[config.mk]
export PLATFORM = ihp-sg13g2
export DESIGN_NAME = dmem_host_port
export DESIGN_NICKNAME = d
export VERILOG_FILES = /design/src/rtl/dmem_host_port.sv
export SDC_FILE = /design/constraint.sdc
export NUM_CORES = 1
export LEC_CHECK = 0
export BUFFER_PORTS_ARGS = -buffer_cell sg13g2_buf_2
export CAP_MARGIN = 20
export CORE_ASPECT_RATIO = 0.9
export CORE_MARGIN = 17
export CORE_UTILIZATION = 30
export CTS_CLUSTER_SIZE = 6
export DETAILED_ROUTE_END_ITERATION = 6
export PLACE_DENSITY = 0.56
export SLEW_MARGIN = 20
export SYNTH_ARGS = -nofsm -noshare
export SYNTH_HDL_FRONTEND = slang
export SYNTH_SLANG_ARGS = --single-unit
[constraint.sdc]
create_clock -name clk -period 1.99 [get_ports clk]
set_clock_uncertainty 0.2 [all_clocks]
set_input_delay 0 -clock clk [delete_from_list [all_inputs] [get_ports clk]]
set_output_delay 0 -clock clk [all_outputs]
set_load 0.02 [all_outputs]
[src/rtl/dmem_host_port.sv]
// dmem_host_port
//   Host-side access port for the core's data memory. Loads an operand image
//   into DMem before a run and streams result bytes back out afterwards. While
//   it owns the DMem port (any state other than IDLE) it holds the core in
//   reset through core_hold.
//
// Ports
//   clk, reset              clock, asynchronous active-high reset
//   start_load, start_dump  1-cycle requests, sampled in IDLE only
//   base, len               start address and byte count (0..2**AW)
//   in_valid/in_data/in_ready     host -> DMem byte stream (load)
//   out_valid/out_data/out_ready  DMem -> host byte stream (dump)
//   dm_wen/dm_addr/dm_wdat  DMem write/address port
//   dm_rdat                 DMem read data, combinational from dm_addr
//   core_hold, busy         high whenever the port is not IDLE
//   op_done                 1-cycle pulse when a transfer finishes
module dmem_host_port #(
    parameter int AW = 8,
    parameter int DW = 8
) (
    input  logic          clk,
    input  logic          reset,
    input  logic          start_load,
    input  logic          start_dump,
    input  logic [AW-1:0] base,
    input  logic [AW:0]   len,
    input  logic          in_valid,
    input  logic [DW-1:0] in_data,
    output logic          in_ready,
    output logic          out_valid,
    output logic [DW-1:0] out_data,
    input  logic          out_ready,
    output logic          dm_wen,
    output logic [AW-1:0] dm_addr,
    output logic [DW-1:0] dm_wdat,
    input  logic [DW-1:0] dm_rdat,
    output logic          core_hold,
    output logic          busy,
    output logic          op_done
);

    typedef enum logic [2:0] {
        IDLE  = 3'd0,
        LOAD  = 3'd1,
        FETCH = 3'd2,
        SEND  = 3'd3,
        FIN   = 3'd4
    } state_t;

    localparam logic [AW:0]   CNT_ONE = (AW+1)'(1);
    localparam logic [AW-1:0] PTR_ONE = AW'(1);

    state_t        state, state_nxt;
    logic [AW-1:0] ptr, ptr_nxt;
    logic [AW:0]   cnt, cnt_nxt;
    logic [DW-1:0] odata_nxt;

    always_ff @(posedge clk or posedge reset) begin
        if (reset) begin
            state    <= IDLE;
            ptr      <= '0;
            cnt      <= '0;
            out_data <= '0;
        end else begin
            state    <= state_nxt;
            ptr      <= ptr_nxt;
            cnt      <= cnt_nxt;
            out_data <= odata_nxt;
        end
    end

    always_comb begin
        state_nxt = state;
        ptr_nxt   = ptr;
        cnt_nxt   = cnt;
        odata_nxt = out_data;
        unique case (state)
            IDLE: begin
                // load has priority; a simultaneous dump request is dropped
                if (start_load || start_dump) begin
                    ptr_nxt = base;
                    cnt_nxt = len;
                    if (len == '0)
                        state_nxt = FIN;
                    else if (start_load)
                        state_nxt = LOAD;
                    else
                        state_nxt = FETCH;
                end
            end
            LOAD: begin
                if (in_valid) begin
                    ptr_nxt = ptr + PTR_ONE;
                    cnt_nxt = cnt - CNT_ONE;
                    if (cnt == CNT_ONE)
                        state_nxt = FIN;
                end
            end
            FETCH: begin
                odata_nxt = dm_rdat;
                state_nxt = SEND;
            end
            SEND: begin
                // out_data is only reloaded in FETCH, so it holds while stalled
                if (out_ready) begin
                    ptr_nxt   = ptr + PTR_ONE;
                    cnt_nxt   = cnt - CNT_ONE;
                    state_nxt = (cnt == CNT_ONE) ? FIN : FETCH;
                end
            end
            FIN:     state_nxt = IDLE;
            default: state_nxt = IDLE;
        endcase
    end

    assign in_ready  = (state == LOAD);
    assign out_valid = (state == SEND);
    assign dm_wen    = in_ready && in_valid;
    assign dm_addr   = ptr;
    assign dm_wdat   = dm_wen ? in_data : '0;
    assign core_hold = (state != IDLE);
    assign busy      = core_hold;
    assign op_done   = (state == FIN);

endmodule

==> Word-level counts from Yosys, hierarchy flattened <==
Cells that the tools add are included.
{ "classes": {"n_reduce_logical": 8, "muxes": 17, "n_eq_ne": 9, "n_addsub": 2} }
{ "op_table": {"columns": ["op", "n"], "rows": [
  ["$mux W8", 4],
  ["$mux W9", 3],
  ["$pmux W9 S3", 1],
  ["$pmux W8 S3", 1],
  ["$mux W3", 6],
  ["$pmux W3 S4", 1],
  ["$eq A9 B1 Y1 const B", 1],
  ["$logic_not A9 Y1", 1],
  ["$sub A9 B1 Y9 const B", 1],
  ["$add A8 B1 Y8 const B", 1],
  ["$reduce_and A4 Y1", 2],
  ["$eq A3 B2 Y1 const B", 2],
  ["$reduce_bool A3 Y1", 2],
  ["$ne A2 B1 Y1 const B", 2],
  ["$ne A2 B2 Y1 const B", 2],
  ["$eq A3 B1 Y1 const B", 1],
  ["$eq A3 B3 Y1 const B", 1],
  ["$logic_not A3 Y1", 1],
  ["$mux W2", 1],
  ["$logic_and A1 B1 Y1", 1],
  ["$logic_or A1 B1 Y1", 1]
]} }
{ "totals": {"output_inout_bits": 30, "word_cells": 40, "input_bits": 39, "regBits": 28} }

==> Longest topological paths before layout <==
Gate-level depths: netlist (run 1).
{ "depth": {"depth_word": 4, "depth_mapped": 6, "ltp_nobuf": 4} }

==> Least setup slack after synthesis (run 1) <==
No wires, ideal clock.
{ "synth_timing": {"kind": "register -> register", "startpoint": "register cnt[3]", "endpoint": "register state[1]", "path_stages_with_launch": 5, "required_ns": 1.663, "period_less_slack_ns": 1.242, "path_buffers": 0, "setup_ns": 0.127, "arrival_ns": 0.915, "slack_ns": 0.748, "cell_sequence": "dfrbpq_1 -> nor4_2 -> nand4_1 -> a21o_1 -> o21ai_1"} }
{ "synth_between": {"elab_chain_len": 4, "word_cells_on_any_way": 6, "cone_classes": "2 x eq/ne; 3 x mux; 1 x reduce/logical"} }
{ "synth_lines": {"columns": ["item", "line", "source"], "rows": [
  ["start: declaration", "55", "logic [AW:0] cnt, cnt_nxt;"],
  ["start signal: assignment", "67", "cnt <= cnt_nxt;"],
  ["$eq A9 B1 Y1 (*)", "95, 108", null],
  ["$mux W3", "108", "state_nxt = (cnt == CNT_ONE) ? FIN : FETCH;"],
  ["$mux W3", "105", "if (out_ready) begin"],
  ["$pmux W3 S4", "77", "unique case (state)"],
  ["end signal: assignment", "65", "state <= state_nxt;"],
  ["end: declaration", "53", "state_t state, state_nxt;"]
]} }
Mark *: on every way between the ends. The rest lies on a longest branch, timed or not. The select of a mux whose other input is x is not followed.
A chain may end at the register's enable or synchronous reset.

==> Worst setup path after layout (run 1) <==
Same ends and word-level chain as after synthesis.

==> results by group, run 1 <==
Critical path
  • Critical path's slowest cell: dlygate4sd3_1
  • Crit path max fanout: 8
  • R2R depth: 6
  • Crit end category: flip-flop
  • Arrival @ worst endpoint: approximately 1.6 ns
  • Worst path cell trace: nor4_2 > buf_1 > nand4_1 > a22oi_1 > o21ai_1 > dlygate4sd3_1
  • Reg-to-Reg Start: cnt[3]
  • Critical Path RT: 1.88 ns
  • Crit path kind: flip-flop to flip-flop
  • CP Launch Type: flip-flop
  • Critical R2R Capture: state[1]
  • FF-to-FF setup slack: 0.30 ns
  • CP max stage delay: 0.38 ns

Detailed routing
  • Routed len/inst: between 20 and 25 um
  • DR pass1 iterations: 4
  • Routed WL: 7980 um
  • DRC viols: 0
  • DR vias/cell: 5.87
  • Final ANT Viol Nets: 0
  • Initial DRC count: 113
  • Vias post-DR: 1903

Clock network
  • Clock latency on the worst-skew pair: 0.20 ns
  • CTS Buf Count: 5
  • Clock buffer depth: 2
  • Resized Gates After CTS: 0
  • # H-tree levels: 2
  • CTS tree: built
  • Clock Sinks: 28
  • CTS Root Cell: buf_4
  • Clock Pin Slew Worst Setup and Hold Paths: 0.05 ns

Layout
  • Post-route insts no fill: 324
  • Share of post-route cells with drive strength above 1: 23.5%
  • Fill cells: 649
  • Fin nets: 365
  • Synth-to-Final Area Change: 38.3%
  • N_diodes: 0

Floorplan
  • CORE AREA: 10300 um^2
  • N_taps: 0
  • I/O Pins: 69
  • Die width: 143 um
  • Die ar.: 18900 um^2
  • Chip Height: 132 um
  • FP Rows: 25
  • Initial Utilization: 31.3%

STA
  • Worst slew margin: between 80% and 90%
  • Final Hold Viols: 0
  • Max-fanout violation count: 0
  • Setup violators final: 0
  • Slew @ Worst Pin: 0.302 ns
  • Final min period: 1.69 ns
  • Final TNS setup: 0 ns
  • RSZ-0062 raised after global routing: false
  • Final Slew Violations: 0
  • Fin crit share: 84.7%
  • Max Fclk: 0.593 GHz

Global route
  • GRT Resource Usage Total: under 10%
  • Global-route wire length before repair: 12500 um
  • Vias in the first global route: 2002
  • Pin count of the biggest net entering global routing: 9
  • GR Overflow Total: 0
  • Initial antenna violation count: 0

Yosys
  • Synth Cell Area: about 3200 um^2
  • Mean post-synth cell area: 15.0 um^2
  • Post-synth cell types: 27
  • Synth Net Count: 253
  • Sequential share of the synthesized area: 42.8%
  • Top post-synthesis cells by area: dfrbpq_1 43%, or3_1 6.3%, mux2_1 5.7%
  • Top-area cell type share of the netlist area: 42.8%
  • Synth Instances: 214
  • Flops & latches, synth: 28
  • Cell taking the most area after synthesis: dfrbpq_1
  • Synth warn: 1

Worst hold path
  • WHS Endpoint: dm_wdat[0]
  • Hold path start: in_data[0]
  • Hold Path Depth: 3
  • Hold crit path type: primary input to output port

Placed design
  • Dpl hpwl: 6160 um
  • Port buffer count: 68
  • RD Place Congestion: 0.495
  • Dpl cells: 288

Power and ir drop
  • Sw power: 0.903 mW
  • P_int: 1.75 mW
  • Net Sw Frac: 34.0%
  • VDD IR-drop max: 0.00312 V
  • Clock group share of total power: roughly 8%
  • Logic pwr share: between 40% and 50%
  • Cell area power density: 598 nW/um^2
  • Reg power frac: 47.1%
  • Leakage Power: 388 nW

Run
  • Max cap viols: 0

Outcome
  • Status: finished, final reports clean
-- cells in the mapped netlist --
cell type,instances
a21o_1,3
a21oi_1,11
a221oi_1,5
a22oi_1,12
and2_1,18
and3_1,3
and4_1,1
buf_1,12
buf_2,2
buf_4,1
dfrbpq_1,28
inv_1,16
mux2_1,10
nand2_1,7
nand2b_1,5
nand3_1,8
nand4_1,6
nor2_1,17
nor2_2,1
nor2b_1,4
nor3_1,5
nor4_1,6
nor4_2,1
o21ai_1,12
or2_1,3
or3_1,16
or4_1,1
-- routing by layer --
metal	vias to the layer above	GRT usage, %	wire (um)
Metal1	1005	-	-
Metal2	874	13.3	4070
Metal3	24	9.97	3830
Metal4	0	0	81
Metal5	-	0	0
-- power by group through the flow --
stage                     Combinational (mW)  Sequential, mW  Clock, mW
after floorplan                        0.700            1.31          0
after global placement                  1.13            1.26          0
after detailed placement                1.13            1.26          0
after CTS                               1.19            1.25      0.222
after global routing                    1.32            1.27      0.247
final                                   1.19            1.25      0.217
-- layout by cell type, fill, tap and decap left out, types with 4 or more instances in the layout --
cell	Yosys	final
or3_1	16	16
nand3_1	8	8
inv_1	16	16
buf_1	12	20
buf_2	2	69
a221oi_1	5	5
nor4_1	6	6
o21ai_1	12	12
nand2_1	7	7
nand2b_1	5	5
nand4_1	6	6
and2_1	18	18
a22oi_1	12	12
nor2b_1	4	4
nor3_1	5	5
dlygate4sd3_1	0	31
mux2_1	10	10
a21oi_1	11	11
dfrbpq_1	28	28
nor2_1	17	17
buf_4	1	5
-- worst max-delay path: cells and delay by family, from the launching register on --
family | cells | cell delay [ns]
buffers and inverters | 2 | 0.59
AND/OR/NAND/NOR | 2 | 0.34
flip-flops | 1 | 0.22
AO/OA/AOI/OAI | 2 | 0.21
-- flip-flops by register name (all words and copies together) (netlist names) --
signal    cells
cnt           9
state         3
dm_addr       8
out_data      8
-- cell families after synthesis --
logic type / share of synthesized area (%)
AOI/OAI and AO/OA: 14.0
buffers and inverters: 6.45
DFF: 42.8
and+or+nand+nor: 31.1
muxes: 5.66
-- final cells by class --
cell class              instances  area (um^2)  share of cell area (%)
multi-input cells             155         1630                    36.7
flip-flops and latches         28         1370                    30.9
repair buffers                120         1280                    28.8
inverters                      16         87.1                    1.96
clock buffers                   5         72.6                    1.64
-- per-stage QoR --
stage | cell area, um^2 | hold slack [ns] | total power, mW | setup slack (ns) | util (%)
detailed placement | 3860 | -0.00314 | 2.38 | 0.546 | 37.6
global placement | 3860 | -0.00737 | 2.38 | 0.579 | 37.6
global route | 4440 | 0.0187 | 2.84 | 0.214 | 43.3
finish | 4440 | 0.00980 | 2.65 | 0.304 | 43.3
floorplan | 3210 | -0.104 | 2.01 | 0.748 | -
CTS | 4440 | 0.0110 | 2.66 | 0.312 | 43.3
-- timing repair --
action	4_1_cts	5_1_grt
hold buffers	31	0
setup buffers	0	0
endpoints found under the hold margin	34	0
-- worst max path at each step --
| stage | startpoint | to | slack, ns |
|---|---|---|---|
| after floorplan | cnt[3] | state[1] | 0.75 |
| after global placement | state[0] | dm_wdat[7] | 0.58 |
| after detailed placement | state[1] | dm_addr[7] | 0.55 |
| after CTS | cnt[3] | state[1] | 0.31 |
| after global routing | state[0] | dm_wdat[4] | 0.21 |
| final | cnt[3] | state[1] | 0.30 |
Power figures use the tool's default switching activity.
==> inputs of run 2 (changes only) <==
- PLACE_DENSITY: 0.56 -> 0.58
- clock period: 1.99 -> 1.43 ns (I/O delays scaled with it)
==> results by group, run 2 (synthesis gave the netlist of run 1 again) <==
Global route
  • GRT Resource Usage Total: 5.84% (+0.096 points)
  • Global-route wire length before repair: 12800 um (+2.6%)
  • Pin count of the biggest net entering global routing: 9 (unchanged)
  • Initial antenna violation count: 0 (unchanged)
  • Vias in the first global route: 2006 (+0.20%)
  • GR Overflow Total: 0 (unchanged)

Critical path
  • Worst path cell trace: nor2_1 > a22oi_1 > buf_1 > buf_1 > or3_1 > a22oi_1
  • Arrival @ worst endpoint: 1.18 ns (-0.39 ns)
  • Critical path destination: dm_addr[6]
  • Crit path kind: flip-flop to flip-flop
  • R2R depth: 6 (unchanged)
  • Critical R2R Capture: dm_addr[6]
  • CP max stage delay: 0.25 ns (-0.13 ns)
  • FF-to-FF setup slack: 0.12 ns (-0.19 ns)
  • Crit end category: flip-flop
  • WP depth: 6 (unchanged)
  • Top delay family on crit path: simple AND/OR/NAND/NOR gates
  • Crit path max fanout: 8 (unchanged)
  • Crit path buf inv count: 2 (unchanged)
  • Critical path's slowest cell: dfrbpq_1
  • Critical Path RT: 1.30 ns (-0.58 ns)
  • CP Launch Type: flip-flop
  • Crit path launch: state[0]
  • Reg-to-Reg Start: state[0]

STA
  • RSZ-0062 raised after global routing: false
  • Final Hold Viols: 0 (unchanged)
  • Final Slew Violations: 0 (unchanged)
  • Max-fanout violation count: 0 (unchanged)
  • Final min period: 1.31 ns (-0.373 ns)
  • Max Fclk: 0.761 GHz (+28%)
  • Fin crit share: 91.8% (+7.1 points)
  • Slew @ Worst Pin: 0.308 ns (+0.00598 ns)
  • Worst slew margin: 87.7% (-0.24 points)
  • Final TNS setup: 0 ns (unchanged)
  • Setup violators final: 0 (unchanged)

Detailed routing
  • Routed WL: 8070 um (+1.0%)
  • DR pass1 iterations: 5 (+1)
  • Vias post-DR: 1926 (+1.2%)
  • DR vias/cell: 5.87 (about the same)
  • Initial DRC count: 110 (-2.7%)
  • Final ANT Viol Nets: 0 (unchanged)
  • Routed wl Metal4: 175 um (+120%)
  • Metal2 WL: 4150 um (+1.8%)
  • DRC viols: 0 (unchanged)
  • Metal3 Wirelength: 3740 um (-2.2%)
  • Routed len/inst: 24.6 um (-0.22%)

Clock network
  • Clock buffer depth: 2 (unchanged)
  • Clock Pin Slew Worst Setup and Hold Paths: 0.05 ns (about the same)
  • Clock latency on the worst-skew pair: 0.20 ns (about the same)
  • CTS tree: built
  • CTS Root Cell: buf_4
  • CTS Buf Count: 5 (unchanged)
  • # H-tree levels: 2 (unchanged)
  • Clock Sinks: 28 (unchanged)

Placed design
  • Post-Place Cell Area: 3910 um^2 (+1.3%)
  • Port buffer count: 68 (unchanged)
  • RD Place Congestion: 0.501 (+1.1%)
  • Dpl hpwl: 6310 um (+2.5%)

Power and ir drop
  • VDD IR-drop max: 0.00503 V (+61%)
  • Cell area power density: 831 nW/um^2 (+39%)
  • Leakage Power: 389 nW (+0.16%)

Worst hold path
  • Hold path start: in_data[0]
  • Hold Path Depth: 3 (unchanged)
  • Hold crit path type: primary input to output port

Floorplan
  • N_taps: 0 (unchanged)
  • Initial Utilization: 31.3% (unchanged)
  • Chip Height: 132 um (unchanged)
  • I/O Pins: 69 (unchanged)
  • FP Rows: 25 (unchanged)
  • CORE AREA: 10300 um^2 (unchanged)
  • Die width: 143 um (unchanged)
  • Die ar.: 18900 um^2 (unchanged)

Layout
  • Share of post-route cells with drive strength above 1: 25.6% (+2.2 points)
  • Design Area, Final: 4460 um^2 (+0.49%)
  • Largest reg by FF count: cnt
  • Largest register FFs: 9 (unchanged)
  • Synth-to-Final Area Change: 39.0%
  • Most common cell after layout, fill and taps aside: buf_2
  • Fin nets: 369 (+1.1%)
  • Commonest cells after routing, fill and taps aside: 75 x buf_2, 28 x dfrbpq_1, 28 x dlygate4sd3_1
  • Fill cells: 642 (-1.1%)
  • N_diodes: 0 (unchanged)

Outcome
  • Status: finished, final reports clean

Run
  • Max cap viols: 0 (unchanged)
[run 2: worst min-delay path, delay by kind of cell]
kind / cells / cell delay (ns)
buffers and inverters: 2 / 0.15
AND/OR/NAND/NOR: 1 / 0.06
[run 2: worst min-delay path by stage]
| stage | endpoint | slack (ns) |
|---|---|---|
| 6_report | dm_wdat[0] | 0.009 |
| 5_1_grt | dm_wdat[4] | 0.02 |
| 4_1_cts | state[0] | 0.01 |
| 3_5_place_dp | out_data[1] | -0.007 |
| 3_3_place_gp | out_data[5] | -0.007 |
| 2_1_floorplan | dm_wdat[0] | -0.10 |
[run 2: metal layers]
layer,track usage [%],part of all wire [%],up-vias
Metal2,14.0,51,868
Metal1,-,-,1011
Metal4,0,2.2,0
Metal3,9.74,46,47
Metal5,0,0,-
[run 2: through the flow]
step                      hold slack, ns  total power [mW]  setup slack, ns  util (%)  instances
after floorplan                   -0.104              2.79            0.188         -        214
after detailed placement        -0.00700              3.36            0.116      38.1        294
after global routing              0.0179              3.96           0.0186      43.5        328
after global placement          -0.00732              3.34            0.156      38.1        294
final                            0.00881              3.71            0.117      43.5        328
after CTS                        0.00985              3.71           0.0595      43.3        327
[run 2: area by class of cell]
type                    instances  area (um^2)  area share, %
clock buffers                   5         72.6           1.63
inverters                      16         87.1           1.95
multi-input cells             155         1640           36.7
flip-flops and latches         28         1370           30.8
repair buffers                124         1290           28.9
[run 2: timing repair]
item / 4_1_cts / 5_1_grt
endpoints found under the setup margin: 0 / 13
setup buffers: 0 / 1
gates resized for setup: 0 / 3
hold buffers: 28 / 0
hold endpoints to repair: 28 / 0
[run 2: where the power goes]
group	total, mW	switching [mW]	internal, mW
clock network	0.298	0.168	0.130
logic	1.66	0.891	0.774
registers	1.74	0.202	1.54
total	3.71	1.26	2.45
==> inputs of run 3 (changes only) <==
- MAX_ROUTING_LAYER: default -> Metal4
- RECOVER_POWER: default -> 50
==> results by group, run 3 (synthesis gave the netlist of run 1 again) <==
Outcome
  • Status: finished, final reports clean

Placed design
  • Dpl hpwl: 6310 um (unchanged)
  • Pre-CTS setup slack: 0.116 ns (unchanged)
  • Dpl cells: 294 (unchanged)
  • RD Place Congestion: 0.620 (+24%)
  • Port buffer count: 68 (unchanged)
  • Post-Place Cell Area: 3910 um^2 (unchanged)

Floorplan
  • Initial Utilization: 31.3% (unchanged)
  • Chip Height: 132 um (unchanged)
  • FP Rows: 25 (unchanged)
  • N_taps: 0 (unchanged)
  • Die width: 143 um (unchanged)
  • CORE AREA: 10300 um^2 (unchanged)
  • I/O Pins: 69 (unchanged)
  • Die ar.: 18900 um^2 (unchanged)

Detailed routing
  • Routed len/inst: 24.5 um (-0.16%)
  • Vias post-DR: 1921 (-0.26%)
  • DR pass1 iterations: 4 (-1)
  • Routed WL: 8050 um (-0.16%)
  • DR vias/cell: 5.86 (-0.26%)
  • DRC viols: 0 (unchanged)
  • Initial DRC count: 86 (-22%)
  • Final ANT Viol Nets: 0 (unchanged)

Critical path
  • Arrival @ worst endpoint: 1.12 ns (-0.06 ns)
  • Crit end category: output port
  • CP Launch Type: flip-flop
  • Critical path's slowest cell: dfrbpq_1
  • Worst path cell trace: buf_1 > nor2b_1 > and2_1 > buf_2 > and2_1 > buf_2
  • Crit path buf inv count: 3 (+1)
  • Top delay family on crit path: buffers and inverters
  • Critical Path RT: 1.23 ns (-0.07 ns)
  • Crit path max fanout: 8 (unchanged)
  • CP max stage delay: 0.20 ns (-0.05 ns)
  • Crit path kind: flip-flop to output port

Run
  • Max cap viols: 0 (unchanged)

STA
  • Final TNS setup: 0 ns (unchanged)
  • Final Hold Viols: 0 (unchanged)
  • Worst slew margin: 87.6% (about the same)
  • Setup violators final: 0 (unchanged)
  • Max Fclk: 0.759 GHz (-0.30%)
  • Slew @ Worst Pin: 0.310 ns (+0.00213 ns)
  • Fin crit share: 92.1% (+0.28 points)
  • Final min period: 1.32 ns (+0.00397 ns)
  • RSZ-0062 raised after global routing: false
  • Fin worst setup slack: 0.113 ns (-0.00397 ns)
  • Final Slew Violations: 0 (unchanged)
  • Max-fanout violation count: 0 (unchanged)

Power and ir drop
  • VDD IR-drop max: 0.00415 V (-17%)
  • Clock group share of total power: 8.2% (+0.2 points)
  • Cell area power density: 827 nW/um^2 (-0.49%)
  • Sw power: 1.26 mW (about the same)
  • Leakage Power: 389 nW (about the same)
  • Logic pwr share: 44.3% (-0.6 points)
  • Net Sw Frac: 34.4% (+0.35 points)
  • Reg power frac: 47.5% (+0.5 points)
  • Final Power: 3.67 mW (-1.1%)
  • P_int: 2.41 mW (-1.6%)

Layout
  • Synth-to-Final Area Change: 38.2%
  • Fill cells: 647 (+0.78%)
  • Commonest cells after routing, fill and taps aside: 60 x buf_2, 36 x buf_1, 28 x dfrbpq_1, 28 x dlygate4sd3_1, 18 x and2_1
  • N_diodes: 0 (unchanged)
  • Share of post-route cells with drive strength above 1: 21.0% (-4.6 points)
  • Post-route insts no fill: 328 (unchanged)
  • Design Area, Final: 4430 um^2 (-0.61%)
  • Largest register FFs: 9 (unchanged)
  • Most common cell after layout, fill and taps aside: buf_2
  • Largest reg by FF count: cnt
  • Fin nets: 369 (unchanged)

Global route
  • Vias in the first global route: 2024 (+0.90%)
  • Global-route wire length before repair: 12900 um (+0.23%)
  • GR Overflow Total: 0 (unchanged)
  • Pin count of the biggest net entering global routing: 9 (unchanged)
  • GRT Resource Usage Total: 8.08% (+2.2 points)
  • Initial antenna violation count: 0 (unchanged)

Worst hold path
  • Hold crit path type: primary input to output port

Clock network
  • Clock buffer depth: 2 (unchanged)
  • Clock Sinks: 28 (unchanged)
  • # H-tree levels: 2 (unchanged)
  • Clock Pin Slew Worst Setup and Hold Paths: 0.05 ns (about the same)
  • CTS Root Cell: buf_4
  • CTS Buf Count: 5 (unchanged)
  • CTS tree: built
  • Clock latency on the worst-skew pair: 0.20 ns (about the same)
==> run 3: cell count changes in the layout (fill, tap and decap cells not counted) <==
cell	delta
buf_2	-15
buf_1	+15
==> run 3: worst min-delay path, delay by kind of cell <==
family / cells / cell delay (ns)
buffers and inverters: 2 / 0.15
and+or+nand+nor: 1 / 0.06
==> run 3: stage by stage <==
step / utilization (%) / hold WS, ns
after floorplan: - / -0.104
after global placement: 38.1 / -0.00732
after detailed placement: 38.1 / -0.00700
after CTS: 43.3 / 0.00985
after global routing: 43.2 / 0.0179
final: 43.2 / 0.00881
==> run 3: final timing paths <==
| check | start | endpoint | slack [ns] | cells after the start |
|---|---|---|---|---|
| max in group asynchronous | reset | dm_addr[5] | 0.87 | 3 |
| min reg2reg | dm_addr[6] | dm_addr[6] | 0.11 | 2 |
| min in group asynchronous | reset | out_data[7] | 0.06 | 3 |
| max reg2reg | state[0] | dm_addr[6] | 0.12 | 6 |
| max | state[1] | dm_wdat[2] | 0.11 | 6 |
| min | in_data[0] | dm_wdat[0] | 0.009 | 3 |
==> run 3: cell type report <==
cell class	instances	area, um^2	area share (%)
timing repair buffer	124	1260	28.5
inverter	16	87.1	1.96
clock buffer	5	72.6	1.64
multi-input combinational	155	1640	37.0
sequential	28	1370	30.9
==> run 3: per-layer routing <==
metal   GRT usage [%]  share of wire (%)  vias to the layer above  wire, um
Metal1              -                  -                     1012         -
Metal3           9.74                 47                       44      3790
Metal4              0                2.2                        0       180
Metal2           14.1                 51                      865      4080
Metal5              -                  0                        -         0
==> run 3: power groups by stage <==
stage	registers [mW]	logic [mW]	clock network (mW)
2_1_floorplan	1.82	0.974	0
3_3_place_gp	1.75	1.59	0
3_5_place_dp	1.76	1.60	0
4_1_cts	1.74	1.65	0.311
5_1_grt	1.78	1.81	0.329
6_report	1.74	1.62	0.301
==> run 3: repair_timing <==
action                                  CTS  global route
hold buffers                             28             0
hold endpoints to repair                 28             0
resized for setup                         0             3
setup buffers                             0             1
endpoints found under the setup margin    0            13
